`config.mk`:
```
export PLATFORM = asap7
export DESIGN_NAME = beat_sequencer
export DESIGN_NICKNAME = d
export VERILOG_FILES = /design/src/rtl/beat_sequencer.sv
export SDC_FILE = /design/constraint.sdc
export NUM_CORES = 1
export LEC_CHECK = 0
export BUFFER_PORTS_ARGS = -buffer_cell BUFx2_ASAP7_75t_R
export CAP_MARGIN = 10
export CELL_PAD_IN_SITES_DETAIL_PLACEMENT = 0
export CELL_PAD_IN_SITES_GLOBAL_PLACEMENT = 1
export CORE_AREA = 3 3 7.1 7.3
export CORNER = WC
export CTS_CLUSTER_SIZE = 16
export DETAILED_ROUTE_END_ITERATION = 16
export DIE_AREA = 0 0 10.1 10.3
export PLACE_DENSITY = 0.69
export SKIP_CTS_REPAIR_TIMING = 1
export SYNTH_ARGS = -nofsm -noshare
export SYNTH_HDL_FRONTEND = slang
export SYNTH_SLANG_ARGS = --single-unit
export TNS_END_PERCENT = 10
```
`constraint.sdc`:
```
# times in ps, capacitances in fF
create_clock -name w_CLK -period 835 [get_ports w_CLK]
set_input_delay 167 -clock w_CLK [delete_from_list [all_inputs] [get_ports w_CLK]]
set_output_delay 167 -clock w_CLK [all_outputs]
set_load 5 [all_outputs]
```
`src/rtl/beat_sequencer.sv`:
```
// beat_sequencer: divides w_CLK into beats and walks the four-beat machine
// cycle S1, A1, S2, A2. It runs continuously under w_RUN, runs one cycle per
// w_STEP rising edge, and parks in HALT when a stop is decoded at the end of A2.
module beat_sequencer #(
    parameter int DIVIDE = 4
) (
    input  logic       w_CLK,
    input  logic       w_RST_n,
    input  logic       w_RUN,
    input  logic       w_STEP,
    input  logic       w_STOP,
    output logic       ready,
    output logic       w_HA,
    output logic [1:0] b_BEAT,
    output logic       w_STOPPED
);

    localparam int PW = (DIVIDE > 2) ? $clog2(DIVIDE) : 1;
    localparam logic [PW-1:0] LAST = PW'(DIVIDE - 1);

    typedef enum logic [1:0] {
        ST_IDLE = 2'd0,
        ST_RUN  = 2'd1,
        ST_STEP = 2'd2,
        ST_HALT = 2'd3
    } state_t;

    state_t        state_q, state_d;
    logic [PW-1:0] presc_q, presc_d;
    logic [1:0]    beat_q, beat_d;
    logic          ready_q, ready_d;
    logic          step_prev_q, step_prev_d;

    logic step_rise;
    logic active_q;
    logic beat_end;

    assign step_rise = w_STEP & ~step_prev_q;
    assign active_q  = (state_q == ST_RUN) || (state_q == ST_STEP);
    assign beat_end  = active_q && (presc_q == LAST);

    // Next-state, prescaler, beat and ready strobe computation.
    always_comb begin
        state_d     = state_q;
        presc_d     = presc_q;
        beat_d      = beat_q;
        step_prev_d = w_STEP;
        ready_d     = 1'b0;

        case (state_q)
            ST_IDLE: begin
                presc_d = '0;
                beat_d  = 2'd0;
                if (w_RUN) begin
                    state_d = ST_RUN;
                end else if (step_rise) begin
                    state_d = ST_STEP;
                end
            end
            ST_RUN, ST_STEP: begin
                if (beat_end) begin
                    presc_d = '0;
                    if (beat_q == 2'd3) begin
                        // End of A2: stop beats everything, then RUN/IDLE decision.
                        beat_d = 2'd0;
                        if (w_STOP) begin
                            state_d = ST_HALT;
                        end else if ((state_q == ST_RUN) && w_RUN) begin
                            state_d = ST_RUN;
                        end else begin
                            state_d = ST_IDLE;
                        end
                    end else begin
                        beat_d = beat_q + 2'd1;
                    end
                end else begin
                    presc_d = presc_q + 1'b1;
                end
            end
            ST_HALT: begin
                presc_d = '0;
                beat_d  = 2'd0;
                if (!w_RUN) begin
                    state_d = ST_IDLE;
                end
            end
            default: begin
                state_d = ST_IDLE;
                presc_d = '0;
                beat_d  = 2'd0;
            end
        endcase

        // The strobe is registered so it lines up with the last prescaler count.
        if (((state_d == ST_RUN) || (state_d == ST_STEP)) && (presc_d == LAST)) begin
            ready_d = 1'b1;
        end
    end

    // State and datapath registers; reset clears everything immediately.
    always_ff @(posedge w_CLK or negedge w_RST_n) begin
        if (!w_RST_n) begin
            state_q     <= ST_IDLE;
            presc_q     <= '0;
            beat_q      <= 2'd0;
            ready_q     <= 1'b0;
            step_prev_q <= 1'b0;
        end else begin
            state_q     <= state_d;
            presc_q     <= presc_d;
            beat_q      <= beat_d;
            ready_q     <= ready_d;
            step_prev_q <= step_prev_d;
        end
    end

    assign ready     = ready_q;
    assign b_BEAT    = beat_q;
    assign w_HA      = beat_q[0];
    assign w_STOPPED = (state_q == ST_HALT);

endmodule
```
==> results of run 1 <==
[registers in the layout, indices dropped and copies added, names as in the netlist]
name,flops
presc_q,2
state_q,2
ready,1
step_prev_q,1
b_BEAT,2
[routing by layer]
metal | up-vias | track usage | share of wire
M4 | 9 | 0.01100 | 0.11
M1 | 156 | - | -
M3 | 27 | 0.01759 | 0.37
M7 | - | 0 | 0
M6 | 0 | 0 | 0
M5 | 0 | 0.01216 | 0.083
M2 | 201 | 0.02994 | 0.42
[layout by cell type, fill, tap and decap left out, types with 2 or more instances in the layout]
master and count:
OAI21x1 2, TIEHIx1 8, AND3x1 5, XOR2x2 2, OR3x1 2, AND2x2 2
DFFASRHQNx1 8, NOR2x1 3, BUFx2 12, INVx1 7, AO21x1 2
[cell families after synthesis]
logic type      count (synthesis)  synth area share
xor+xnor                        2           0.05542
other cells                     1          0.007557
flops                           8            0.5239
buf+inv                         8           0.06549
compound gates                  4           0.07053
simple gates                   17            0.2771
[synthesized netlist by cell type]
master	count	area share
OR3x1	2	0.030
NAND2x1	1	0.015
AND3x1	5	0.076
AND5x1	1	0.020
NOR2x1	3	0.045
OR3x2	1	0.018
BUFx2	1	0.013
INVx1	7	0.053
AO21x1	2	0.030
TIEHIx1	1	0.0076
OR4x1	1	0.018
XOR2x2	2	0.055
AND2x2	2	0.030
DFFASRHQNx1	8	0.52
OAI21x1	2	0.040
NOR2x2	1	0.025
[worst max path at each step]
stage / endpoint / depth (start not counted) / slack, ps
6_report: w_STOPPED / 2 / 415
2_1_floorplan: b_BEAT[0] / 2 / 444
3_3_place_gp: w_STOPPED / 2 / 477
3_5_place_dp: w_STOPPED / 2 / 478
4_1_cts: w_STOPPED / 2 / 413
5_1_grt: w_STOPPED / 2 / 403
[power by group through the flow]
stage	combinational [µW]	clock, µW	sequential, µW
detailed placement	25.3	0	20.0
global placement	25.2	0	20.0
CTS	25.4	5.88	19.8
floorplan	21.1	0	19.3
finish	25.0	5.69	19.7
global route	26.3	6.28	20.2
[final cells by class]
class / instances / area share
timing repair buffer: 9 / 0.08443
tie: 8 / 0.04503
multi-input combinational: 23 / 0.3002
clock buffer: 3 / 0.02814
inverter: 7 / 0.03940
sequential: 8 / 0.3902
tap: 30 / 0.1126
[stage by stage]
step | cells | setup WS (ps) | hold WS, ps | total power (µW)
after floorplan | 47 | 444.2 | 109.6 | 40.47
after global placement | 85 | 477.5 | 114.4 | 45.21
after detailed placement | 85 | 478.0 | 117.3 | 45.26
after CTS | 88 | 413.1 | 108.8 | 51.02
after global routing | 88 | 402.9 | 106.1 | 52.74
final | 88 | 415.4 | 109.8 | 50.34
==> summary.log, run 1 <==
INFO  status         status=finished, final reports clean
INFO  sta            timing_worst_slew_pin_value=81.58ps
INFO  power_and_ir_drop seq_power_share=0.391
INFO  clocking       insertion_delay=54ps
INFO  worst_setup_path cp_bufs_invs=1
INFO  power_and_ir_drop p_per_area=6478nW/µm²
INFO  worst_setup_path crit_path_end_kind=output pin
INFO  sta            period_share=0.5025
INFO  sta            timing_hold_violations_final=0
INFO  floorplanning  dieWidth=10.10µm
INFO  placement      io_buffer_count=9
INFO  drt            wirelength=109µm
INFO  sta            grt_setup_unrepaired=no
INFO  clocking       clk_pin_slew=23ps
INFO  power_and_ir_drop p_switching=20.61µW
INFO  sta            setup-violations-final=0
INFO  grt            grt_util_all_layers=0.01391
INFO  drt            routed_wl_m4=12µm
INFO  clocking       level_count_of_the_clock_h_tree=1
INFO  power_and_ir_drop internal_power=29.67µW
INFO  cells_and_area regArea=3.033µm²
INFO  yosys          synth_register_bits=8
INFO  worst_setup_path timing.rr.start=presc_q[0]
INFO  drt            drt_pre_antenna_iters=4
INFO  yosys          yosysWarningCount=1
INFO  floorplanning  core_region_area=16.40µm²
INFO  power_and_ir_drop power.leakage=0.06709µW
INFO  cells_and_area footprint_of_the_multi_input_gates=2.333µm²
INFO  worst_setup_path worst-setup-path-type=register to output pin
INFO  worst_setup_path setup.reg_to_reg.worst_slack=522ps
INFO  hold_path      hold_path_class=primary input to async pin
INFO  drt            drt_drc=0
INFO  sta            timing.max_slew.rel_slack=0.7451
INFO  worst_setup_path timing.critical_path.required=668ps
INFO  worst_setup_path slowest_stage=DFFASRHQNx1
INFO  power_and_ir_drop share_comb_of_total_power=0.496
INFO  cells_and_area final_layout_size_suffix_gt1_frac=0.3103
INFO  yosys          synth.avg_cell_area=0.1447µm²
INFO  floorplanning  std_cell_rows=15
INFO  grt            overall_overflow_remaining_after_global_route=0
INFO  clocking       clockBufferDepth=2
INFO  clocking       cts_buffers=3
INFO  worst_setup_path worstPathCellList=NOR2x1, BUFx2
INFO  power_and_ir_drop sw_frac_of_total=0.4094
INFO  drt            wirelength_m2=46µm
INFO  floorplanning  initial_standard_cell_utilization_of_the_core=0.3529
INFO  drt            number_of_antenna_violating_nets_in_the_routed_design=0
INFO  grt            grt_max_degree=9
INFO  placement      place.detailed.hpwl=88.70µm
INFO  cells_and_area num-nets-final=65
INFO  sta            fmax=2.383GHz
INFO  floorplanning  ioPinCount=10
INFO  cells_and_area design_area=7.771µm²
INFO  floorplanning  die_height=10.30µm
INFO  worst_setup_path critical_path.reg2reg.endpoint=state_q[0]
INFO  clocking       tritoncts=built
INFO  worst_setup_path startpoint=state_q[0]
INFO  cells_and_area growth_of_design_area_from_synthesis_to_finish=34.26%
INFO  clocking       cts-root-buf=BUFx2
INFO  placement      placed_area=7.552µm²
INFO  worst_setup_path timing.critical_path.arrival=253ps
INFO  drt            m3WireLength=40µm
INFO  worst_setup_path setup.worst_path.start_class=register
INFO  clocking       cts_num_sinks=8
INFO  worst_setup_path crit_path_max_incr_delay=117ps
INFO  grt            first_global_vias=361
INFO  yosys          seq_area_frac_synth=0.5239
INFO  yosys          post_synth_instance_area=5.788µm²
INFO  worst_setup_path reg2reg_depth=4
INFO  floorplanning  fp.dieArea=104.0µm²
INFO  drt            drt_iter0_drc=6
INFO  sta            report.final.slew_viol_count=0
INFO  cells_and_area fillers=93
INFO  power_and_ir_drop clkPwrFrac=0.113
INFO  sta            fin_setup_tns=0ps
INFO  power_and_ir_drop ir_worst_vdd=0.001377V
INFO  worst_setup_path critical_path_peak_fanout=5
INFO  cells_and_area insertedDiodeCount=0
INFO  worst_setup_path cp_top_family=flip-flops
INFO  sta            clock-skew-final=2.960ps
INFO  placement      place_congestion=0.4612
INFO  cells_and_area final_core_util=0.4738
INFO  run            drv.max_cap_violation_count=0
INFO  yosys          yosys.cell_types.count=16
INFO  drt            detail_route.wl_per_cell=1.239µm
INFO  drt            post_drt_via_cell_ratio=4.466
INFO  grt            first_pass_grt_wire_length=168µm
INFO  yosys          syn-instance-count=40
INFO  drt            vias=393
INFO  sta            period_minus_slack=419.6ps
Note: power is estimated with default switching activity, not from simulation.
==> inputs of run 2 (changes only) <==
CORE_AREA = unset   (was 3 3 7.1 7.3)
CORE_MARGIN = 3   (was unset)
CORE_UTILIZATION = 36   (was unset)
DIE_AREA = unset   (was 0 0 10.1 10.3)
PLACE_DENSITY = 0.72   (was 0.69)
clock period = 350 ps   (was 835 ps; I/O delays follow)
==> run 2 against run 1 <==
Net effect: die area down 3.7%; non-clock buffer count up 2; critical path type unchanged; clock skew up 1.0 ps; flip-flop and latch count unchanged; first-iteration DRC count rose to 4.2 times the previous value; sequential share of layout area down 0.15 points; core utilization up 9.0 points; sequential power up 130%; total power up 150%.
==> summary.log, run 2 (synthesis results as in run 1) <==
INFO  clocking       cts_buffers=3 [unchanged]
INFO  floorplanning  ioPinCount=10 [unchanged]
INFO  cells_and_area mostFrequentLayoutCell=BUFx2
INFO  floorplanning  core_region_area=13.84µm² [-16%]
INFO  grt            first_global_vias=389 [+7.8%]
INFO  drt            wirelength=113µm [+3.7%]
INFO  power_and_ir_drop power.leakage=0.06893µW [+2.7%]
INFO  sta            period_minus_slack=325.3ps
INFO  worst_setup_path critical_path_peak_fanout=5 [unchanged]
INFO  cells_and_area final_layout_size_suffix_gt1_frac=0.3333 [+0.02299]
INFO  sta            grt_setup_unrepaired=no
INFO  clocking       cts_num_sinks=8 [unchanged]
INFO  power_and_ir_drop internal_power=72.93µW [+150%]
INFO  sta            period_share=0.9296
INFO  clocking       cts-root-buf=BUFx2
INFO  worst_setup_path cp_top_family=flip-flops
INFO  clocking       clockBufferDepth=2 [unchanged]
INFO  sta            timing_worst_slew_pin_value=82.58ps [+0.9917 ps]
INFO  cells_and_area growth_of_design_area_from_synthesis_to_finish=34.77%
INFO  placement      io_buffer_count=9 [unchanged]
INFO  drt            vias=389 [-1.0%]
INFO  status         status=finished, final reports clean
INFO  grt            grt_util_all_layers=0.01509 [+0.001188]
INFO  grt            first_pass_grt_wire_length=188µm [+12%]
INFO  power_and_ir_drop seq_power_share=0.364 [-0.027]
INFO  floorplanning  initial_standard_cell_utilization_of_the_core=0.4183 [+0.06545]
INFO  floorplanning  fp.dieArea=100.2µm² [-3.7%]
INFO  worst_setup_path setup.reg_to_reg.worst_slack=42ps [-480 ps]
INFO  power_and_ir_drop share_comb_of_total_power=0.527 [+0.031]
INFO  drt            drt_iter0_drc=25 [+19]
INFO  worst_setup_path timing.rr.start=presc_q[1]
INFO  drt            drt_pre_antenna_iters=2 [-2]
INFO  worst_setup_path reg2reg_depth=4 [unchanged]
INFO  placement      place.detailed.hpwl=98.20µm [+11%]
INFO  drt            number_of_antenna_violating_nets_in_the_routed_design=0 [unchanged]
INFO  run            drv.max_cap_violation_count=0 [unchanged]
INFO  hold_path      hold_path_class=primary input to async pin
INFO  floorplanning  std_cell_rows=13 [-2]
INFO  worst_setup_path timing.critical_path.required=280ps [-388 ps]
INFO  drt            highest_layer=M5
INFO  worst_setup_path crit_path_max_incr_delay=120ps [+3 ps]
INFO  worst_setup_path worstPathCellList=NOR2x1, BUFx2
INFO  power_and_ir_drop p_per_area=15870nW/µm² [+150%]
INFO  placement      place_congestion=0.4892 [+6.1%]
INFO  placement      placed_area=7.582µm² [+0.39%]
INFO  worst_setup_path slowest_stage=DFFASRHQNx1
INFO  grt            overall_overflow_remaining_after_global_route=0 [unchanged]
INFO  worst_setup_path setup.worst_path.start_class=register
INFO  cells_and_area fillers=79 [-15%]
INFO  cells_and_area design_area=7.800µm² [+0.38%]
INFO  clocking       level_count_of_the_clock_h_tree=1 [unchanged]
INFO  sta            fin_setup_tns=0ps [unchanged]
INFO  sta            fmax=3.074GHz
INFO  floorplanning  dieWidth=10.01µm [-0.90%]
INFO  worst_setup_path cp_bufs_invs=1 [unchanged]
INFO  sta            clock-skew-final=3.960ps [+0.9995 ps]
INFO  cells_and_area layout.cells.most_common_list=14 x BUFx2, 8 x DFFASRHQNx1, 8 x TIEHIx1
INFO  drt            post_drt_via_cell_ratio=4.523 [+1.3%]
INFO  floorplanning  die_height=10.01µm [-2.8%]
INFO  power_and_ir_drop ir_worst_vdd=0.003768V [+170%]
INFO  drt            m3WireLength=48µm [+20%]
INFO  cells_and_area insertedDiodeCount=0 [unchanged]
INFO  sta            setup-violations-final=0 [unchanged]
INFO  worst_setup_path crit_path_end_kind=output pin
INFO  sta            timing_hold_violations_final=0 [unchanged]
INFO  drt            detail_route.wl_per_cell=1.314µm [+6.1%]
INFO  power_and_ir_drop sw_frac_of_total=0.4104 [+0.001059]
INFO  clocking       clk_pin_slew=24ps [about the same]
INFO  worst_setup_path critical_path.reg2reg.endpoint=state_q[0]
INFO  clocking       insertion_delay=55ps [about the same]
INFO  sta            timing.max_slew.rel_slack=0.7420 [-0.003099]
INFO  clocking       tritoncts=built
INFO  drt            wirelength_m2=42µm [-8.7%]
INFO  power_and_ir_drop p_switching=50.82µW [+150%]
INFO  worst_setup_path worst-setup-path-type=register to output pin
INFO  grt            grt_max_degree=9 [unchanged]
INFO  cells_and_area num-nets-final=67 [+3.1%]
INFO  sta            report.final.slew_viol_count=0 [unchanged]
INFO  power_and_ir_drop clkPwrFrac=0.110 [-0.003]
INFO  drt            drt_drc=0 [unchanged]
INFO  worst_setup_path timing.critical_path.arrival=255ps [+3 ps]
INFO  drt            routed_wl_m4=17µm [+42%]
==> run 2: changes by cell type in the layout (fill, tap and decap cells not counted) <==
cell	previous run	this run
BUFx2	12	14
==> run 2: power groups by stage <==
stage	Clock (µW)	Sequential [µW]	Combinational, µW
after global placement	0	44.9	65.3
after floorplan	0	46.1	50.4
after global routing	14.3	45.7	68.5
final	13.6	45.0	65.2
after detailed placement	0	45.5	65.9
after CTS	13.8	45.0	66.1
==> run 2: stage by stage <==
stage / total power (µW) / std cells / setup slack [ps] / hold slack (ps) / util
after global routing: 128.5 / 86 / 18.14 / 10.93 / 0.5638
final: 123.8 / 86 / 24.66 / 12.09 / 0.5638
after global placement: 110.2 / 83 / 46.80 / 73.00 / 0.5479
after floorplan: 96.47 / 47 / 47.64 / 41.75 / -
after detailed placement: 111.5 / 83 / 42.47 / 74.03 / 0.5479
after CTS: 124.9 / 86 / 23.49 / 12.03 / 0.5638
==> run 2: cell type report <==
cell class                      count  area, µm²  share of cell area
Clock buffer                        3     0.2187             0.02804
Inverter                            7     0.3062             0.03925
Multi-Input combinational cell     23      2.333              0.2991
Sequential cell                     8      3.033              0.3888
Tap cell                           26     0.7582             0.09720
Tie cell                            8     0.3499             0.04486
Timing Repair Buffer               11     0.8019              0.1028
==> run 2: metal layers <==
metal,GRT usage,vias up
M4,0.01329,6
M6,0,0
M1,-,160
M5,0.006088,0
M7,0,-
M3,0.02463,23
M2,0.03073,200
==> run 2: worst max path at each step <==
stage,cells after the start,slack (ps),end,start
final,2,25,w_STOPPED,state_q[0]
after CTS,2,23,w_STOPPED,state_q[1]
after detailed placement,4,42,state_q[0],presc_q[1]
after global placement,4,47,state_q[0],presc_q[1]
after floorplan,4,48,state_q[0],presc_q[0]
after global routing,2,18,w_STOPPED,state_q[1]
==> inputs of run 3 (changes only) <==
CORE_AREA = 3 3 7.1 7.3   (was unset)
CORE_MARGIN = unset   (was 3)
CORE_UTILIZATION = unset   (was 36)
DIE_AREA = 0 0 10.1 10.3   (was unset)
PLACE_DENSITY = 0.69   (was 0.72)
clock period = 323 ps   (was 350 ps; I/O delays follow)
==> run 3 against run 2 <==
Net effect: final area is 5.8% higher; count of clock-buffer cells in the layout stayed put; flip-flop and latch count stayed put; hold slack worse by 5.7 ps; via count is 8.0% higher; non-clock buffer count is 4 higher; first-iteration DRC count is 60% lower; critical endpoint unchanged; largest power group unchanged.
==> summary.log, run 3 (synthesis results as in run 1) <==
INFO  placement      place.detailed.hpwl=99.30µm [+1.1%]
INFO  worst_setup_path setup.reg_to_reg.worst_slack=11ps [-31 ps]
INFO  cells_and_area final_layout_size_suffix_gt1_frac=0.3750 [+0.04167]
INFO  power_and_ir_drop share_comb_of_total_power=0.563 [+0.036]
INFO  power_and_ir_drop clkPwrFrac=0.104 [-0.006]
INFO  sta            clock-skew-final=3.362ps [-0.5983 ps]
INFO  worst_setup_path timing.critical_path.arrival=250ps [-5 ps]
INFO  drt            wirelength=117µm [+3.5%]
INFO  clocking       cts-root-buf=BUFx2
INFO  status         status=finished, final reports clean
INFO  placement      place_congestion=0.4665 [-4.6%]
INFO  sta            report.final.slew_viol_count=0 [unchanged]
INFO  clocking       clockBufferDepth=2 [unchanged]
INFO  worst_setup_path critical_path.reg2reg.endpoint=state_q[0]
INFO  worst_setup_path timing.rr.start=b_BEAT[1]
INFO  cells_and_area growth_of_design_area_from_synthesis_to_finish=42.58%
INFO  floorplanning  core_region_area=16.40µm² [+19%]
INFO  drt            vias=420 [+8.0%]
INFO  grt            overall_overflow_remaining_after_global_route=0 [unchanged]
INFO  run            drv.max_cap_violation_count=0 [unchanged]
INFO  worst_setup_path setup.worst_path.start_class=register
INFO  clocking       insertion_delay=55ps [about the same]
INFO  floorplanning  fp.dieArea=104.0µm² [+3.8%]
INFO  worst_setup_path slowest_stage=DFFASRHQNx1
INFO  sta            timing.final.ws_setup=8.057ps [-16.60 ps]
INFO  worst_setup_path worstPathCellList=NOR2x1, BUFx3
INFO  cells_and_area footprint_of_the_multi_input_gates=2.333µm² [unchanged]
INFO  power_and_ir_drop sw_frac_of_total=0.4014 [-0.009059]
INFO  sta            period_share=0.9751
INFO  power_and_ir_drop p_per_area=17080nW/µm² [+7.6%]
INFO  cells_and_area insertedDiodeCount=0 [unchanged]
INFO  worst_setup_path timing.critical_path.required=258ps [-22 ps]
INFO  drt            number_of_antenna_violating_nets_in_the_routed_design=0 [unchanged]
INFO  worst_setup_path startpoint=state_q[0]
INFO  sta            grt_setup_unrepaired=yes
INFO  clocking       clk_pin_slew=23ps [about the same]
INFO  power_and_ir_drop ir_worst_vdd=0.004000V [+6.2%]
INFO  cells_and_area fillers=96 [+22%]
INFO  clocking       cts_num_sinks=8 [unchanged]
INFO  worst_setup_path crit_path_max_incr_delay=112ps [-8 ps]
INFO  cells_and_area regArea=3.033µm² [unchanged]
INFO  placement      numPlacedInstances=89 [+7.2%]
INFO  worst_setup_path crit_path_end_kind=output pin
INFO  cells_and_area num-nets-final=71 [+6.0%]
INFO  hold_path      hold_path_class=primary input to async pin
INFO  power_and_ir_drop seq_power_share=0.333 [-0.031]
INFO  power_and_ir_drop internal_power=84.28µW [+16%]
INFO  drt            drt_iter0_drc=10 [-60%]
INFO  placement      io_buffer_count=9 [unchanged]
INFO  clocking       tritoncts=built
INFO  clocking       level_count_of_the_clock_h_tree=1 [unchanged]
INFO  drt            post_drt_via_cell_ratio=4.468 [-1.2%]
INFO  cells_and_area layout.cells.most_common_list=15 x BUFx2, 8 x DFFASRHQNx1, 8 x TIEHIx1
INFO  drt            detail_route.wl_per_cell=1.245µm [-5.3%]
INFO  sta            timing.max_slew.rel_slack=0.7498 [+0.007850]
INFO  power_and_ir_drop power.leakage=0.07577µW [+9.9%]
INFO  grt            grt_max_degree=9 [unchanged]
INFO  floorplanning  initial_standard_cell_utilization_of_the_core=0.3529 [-0.06545]
INFO  sta            fin_setup_tns=0ps [unchanged]
INFO  sta            setup-violations-final=0 [unchanged]
INFO  worst_setup_path worst-setup-path-type=register to output pin
INFO  floorplanning  ioPinCount=10 [unchanged]
INFO  clocking       cts_buffers=3 [unchanged]
INFO  sta            timing_hold_violations_final=0 [unchanged]
INFO  cells_and_area stdcell_count=94 [+9.3%]
INFO  sta            period_minus_slack=314.9ps
INFO  drt            drt_pre_antenna_iters=3 [+1]
INFO  grt            grt_util_all_layers=0.01536 [+0.0002624]
INFO  floorplanning  die_height=10.30µm [+2.9%]
INFO  floorplanning  dieWidth=10.10µm [+0.91%]
INFO  sta            timing_worst_slew_pin_value=80.06ps [-2.512 ps]
INFO  grt            first_global_vias=410 [+5.4%]
INFO  grt            first_pass_grt_wire_length=196µm [+4.3%]
INFO  floorplanning  std_cell_rows=15 [+2]
INFO  cells_and_area mostFrequentLayoutCell=BUFx2
INFO  worst_setup_path reg2reg_depth=5 [+1]
INFO  worst_setup_path critical_path_peak_fanout=5 [unchanged]
INFO  sta            whs=6.360ps [-5.730 ps]
INFO  power_and_ir_drop p_switching=56.56µW [+11%]
INFO  drt            drt_drc=0 [unchanged]
INFO  sta            fmax=3.175GHz
INFO  placement      detailedPlace.worstSlack=22.42ps [-20.05 ps]
run 3: worst max-delay path by stage:
stage            endpoint  depth (start not counted)  slack [ps]
2_1_floorplan  state_q[0]                          4          21
3_3_place_gp   state_q[0]                          4          23
3_5_place_dp   state_q[0]                          4          22
4_1_cts         w_STOPPED                          3         -27
5_1_grt         w_STOPPED                          3          -2
6_report        w_STOPPED                          2           8
run 3: critical path, delay by kind of cell, from the launching register on:
kind,cells,cell delay [ps]
AND/OR/NAND/NOR,1,38
flip-flops,1,112
buffers and inverters,1,44
run 3: power groups by stage:
| stage | sequential, µW | clock, µW | combinational (µW) |
|---|---|---|---|
| final | 46.9 | 14.7 | 79.3 |
| after global routing | 47.7 | 15.9 | 83.9 |
| after CTS | 47.8 | 15.2 | 75.5 |
| after detailed placement | 48.2 | 0 | 75.1 |
| after global placement | 48.2 | 0 | 75.3 |
| after floorplan | 49.9 | 0 | 54.6 |
run 3: layout make-up:
class,instances,share of cell area
tie,8,0.04240
clock buffer,3,0.02650
inverter,7,0.03710
timing repair buffer,15,0.1378
tap,30,0.1060
multi-input combinational,23,0.2827
sequential,8,0.3675
run 3: metrics by stage:
step                      total power (µW)  utilization  cell area [µm²]
after global placement               123.5       0.4782            7.844
final                                140.9       0.5031            8.252
after floorplan                      104.5            -            6.094
after detailed placement             123.3       0.4782            7.844
after global routing                 147.5       0.5031            8.252
after CTS                            138.4       0.4916            8.063
run 3: per-layer routing:
| layer | GRT usage | vias up | routed length (µm) |
|---|---|---|---|
| M1 | - | 168 | - |
| M2 | 0.03397 | 222 | 52 |
| M3 | 0.02270 | 24 | 46 |
| M4 | 0.01218 | 6 | 13 |
| M5 | 0.007979 | 0 | 5 |
| M6 | 0 | 0 | 0 |
| M7 | 0 | - | 0 |
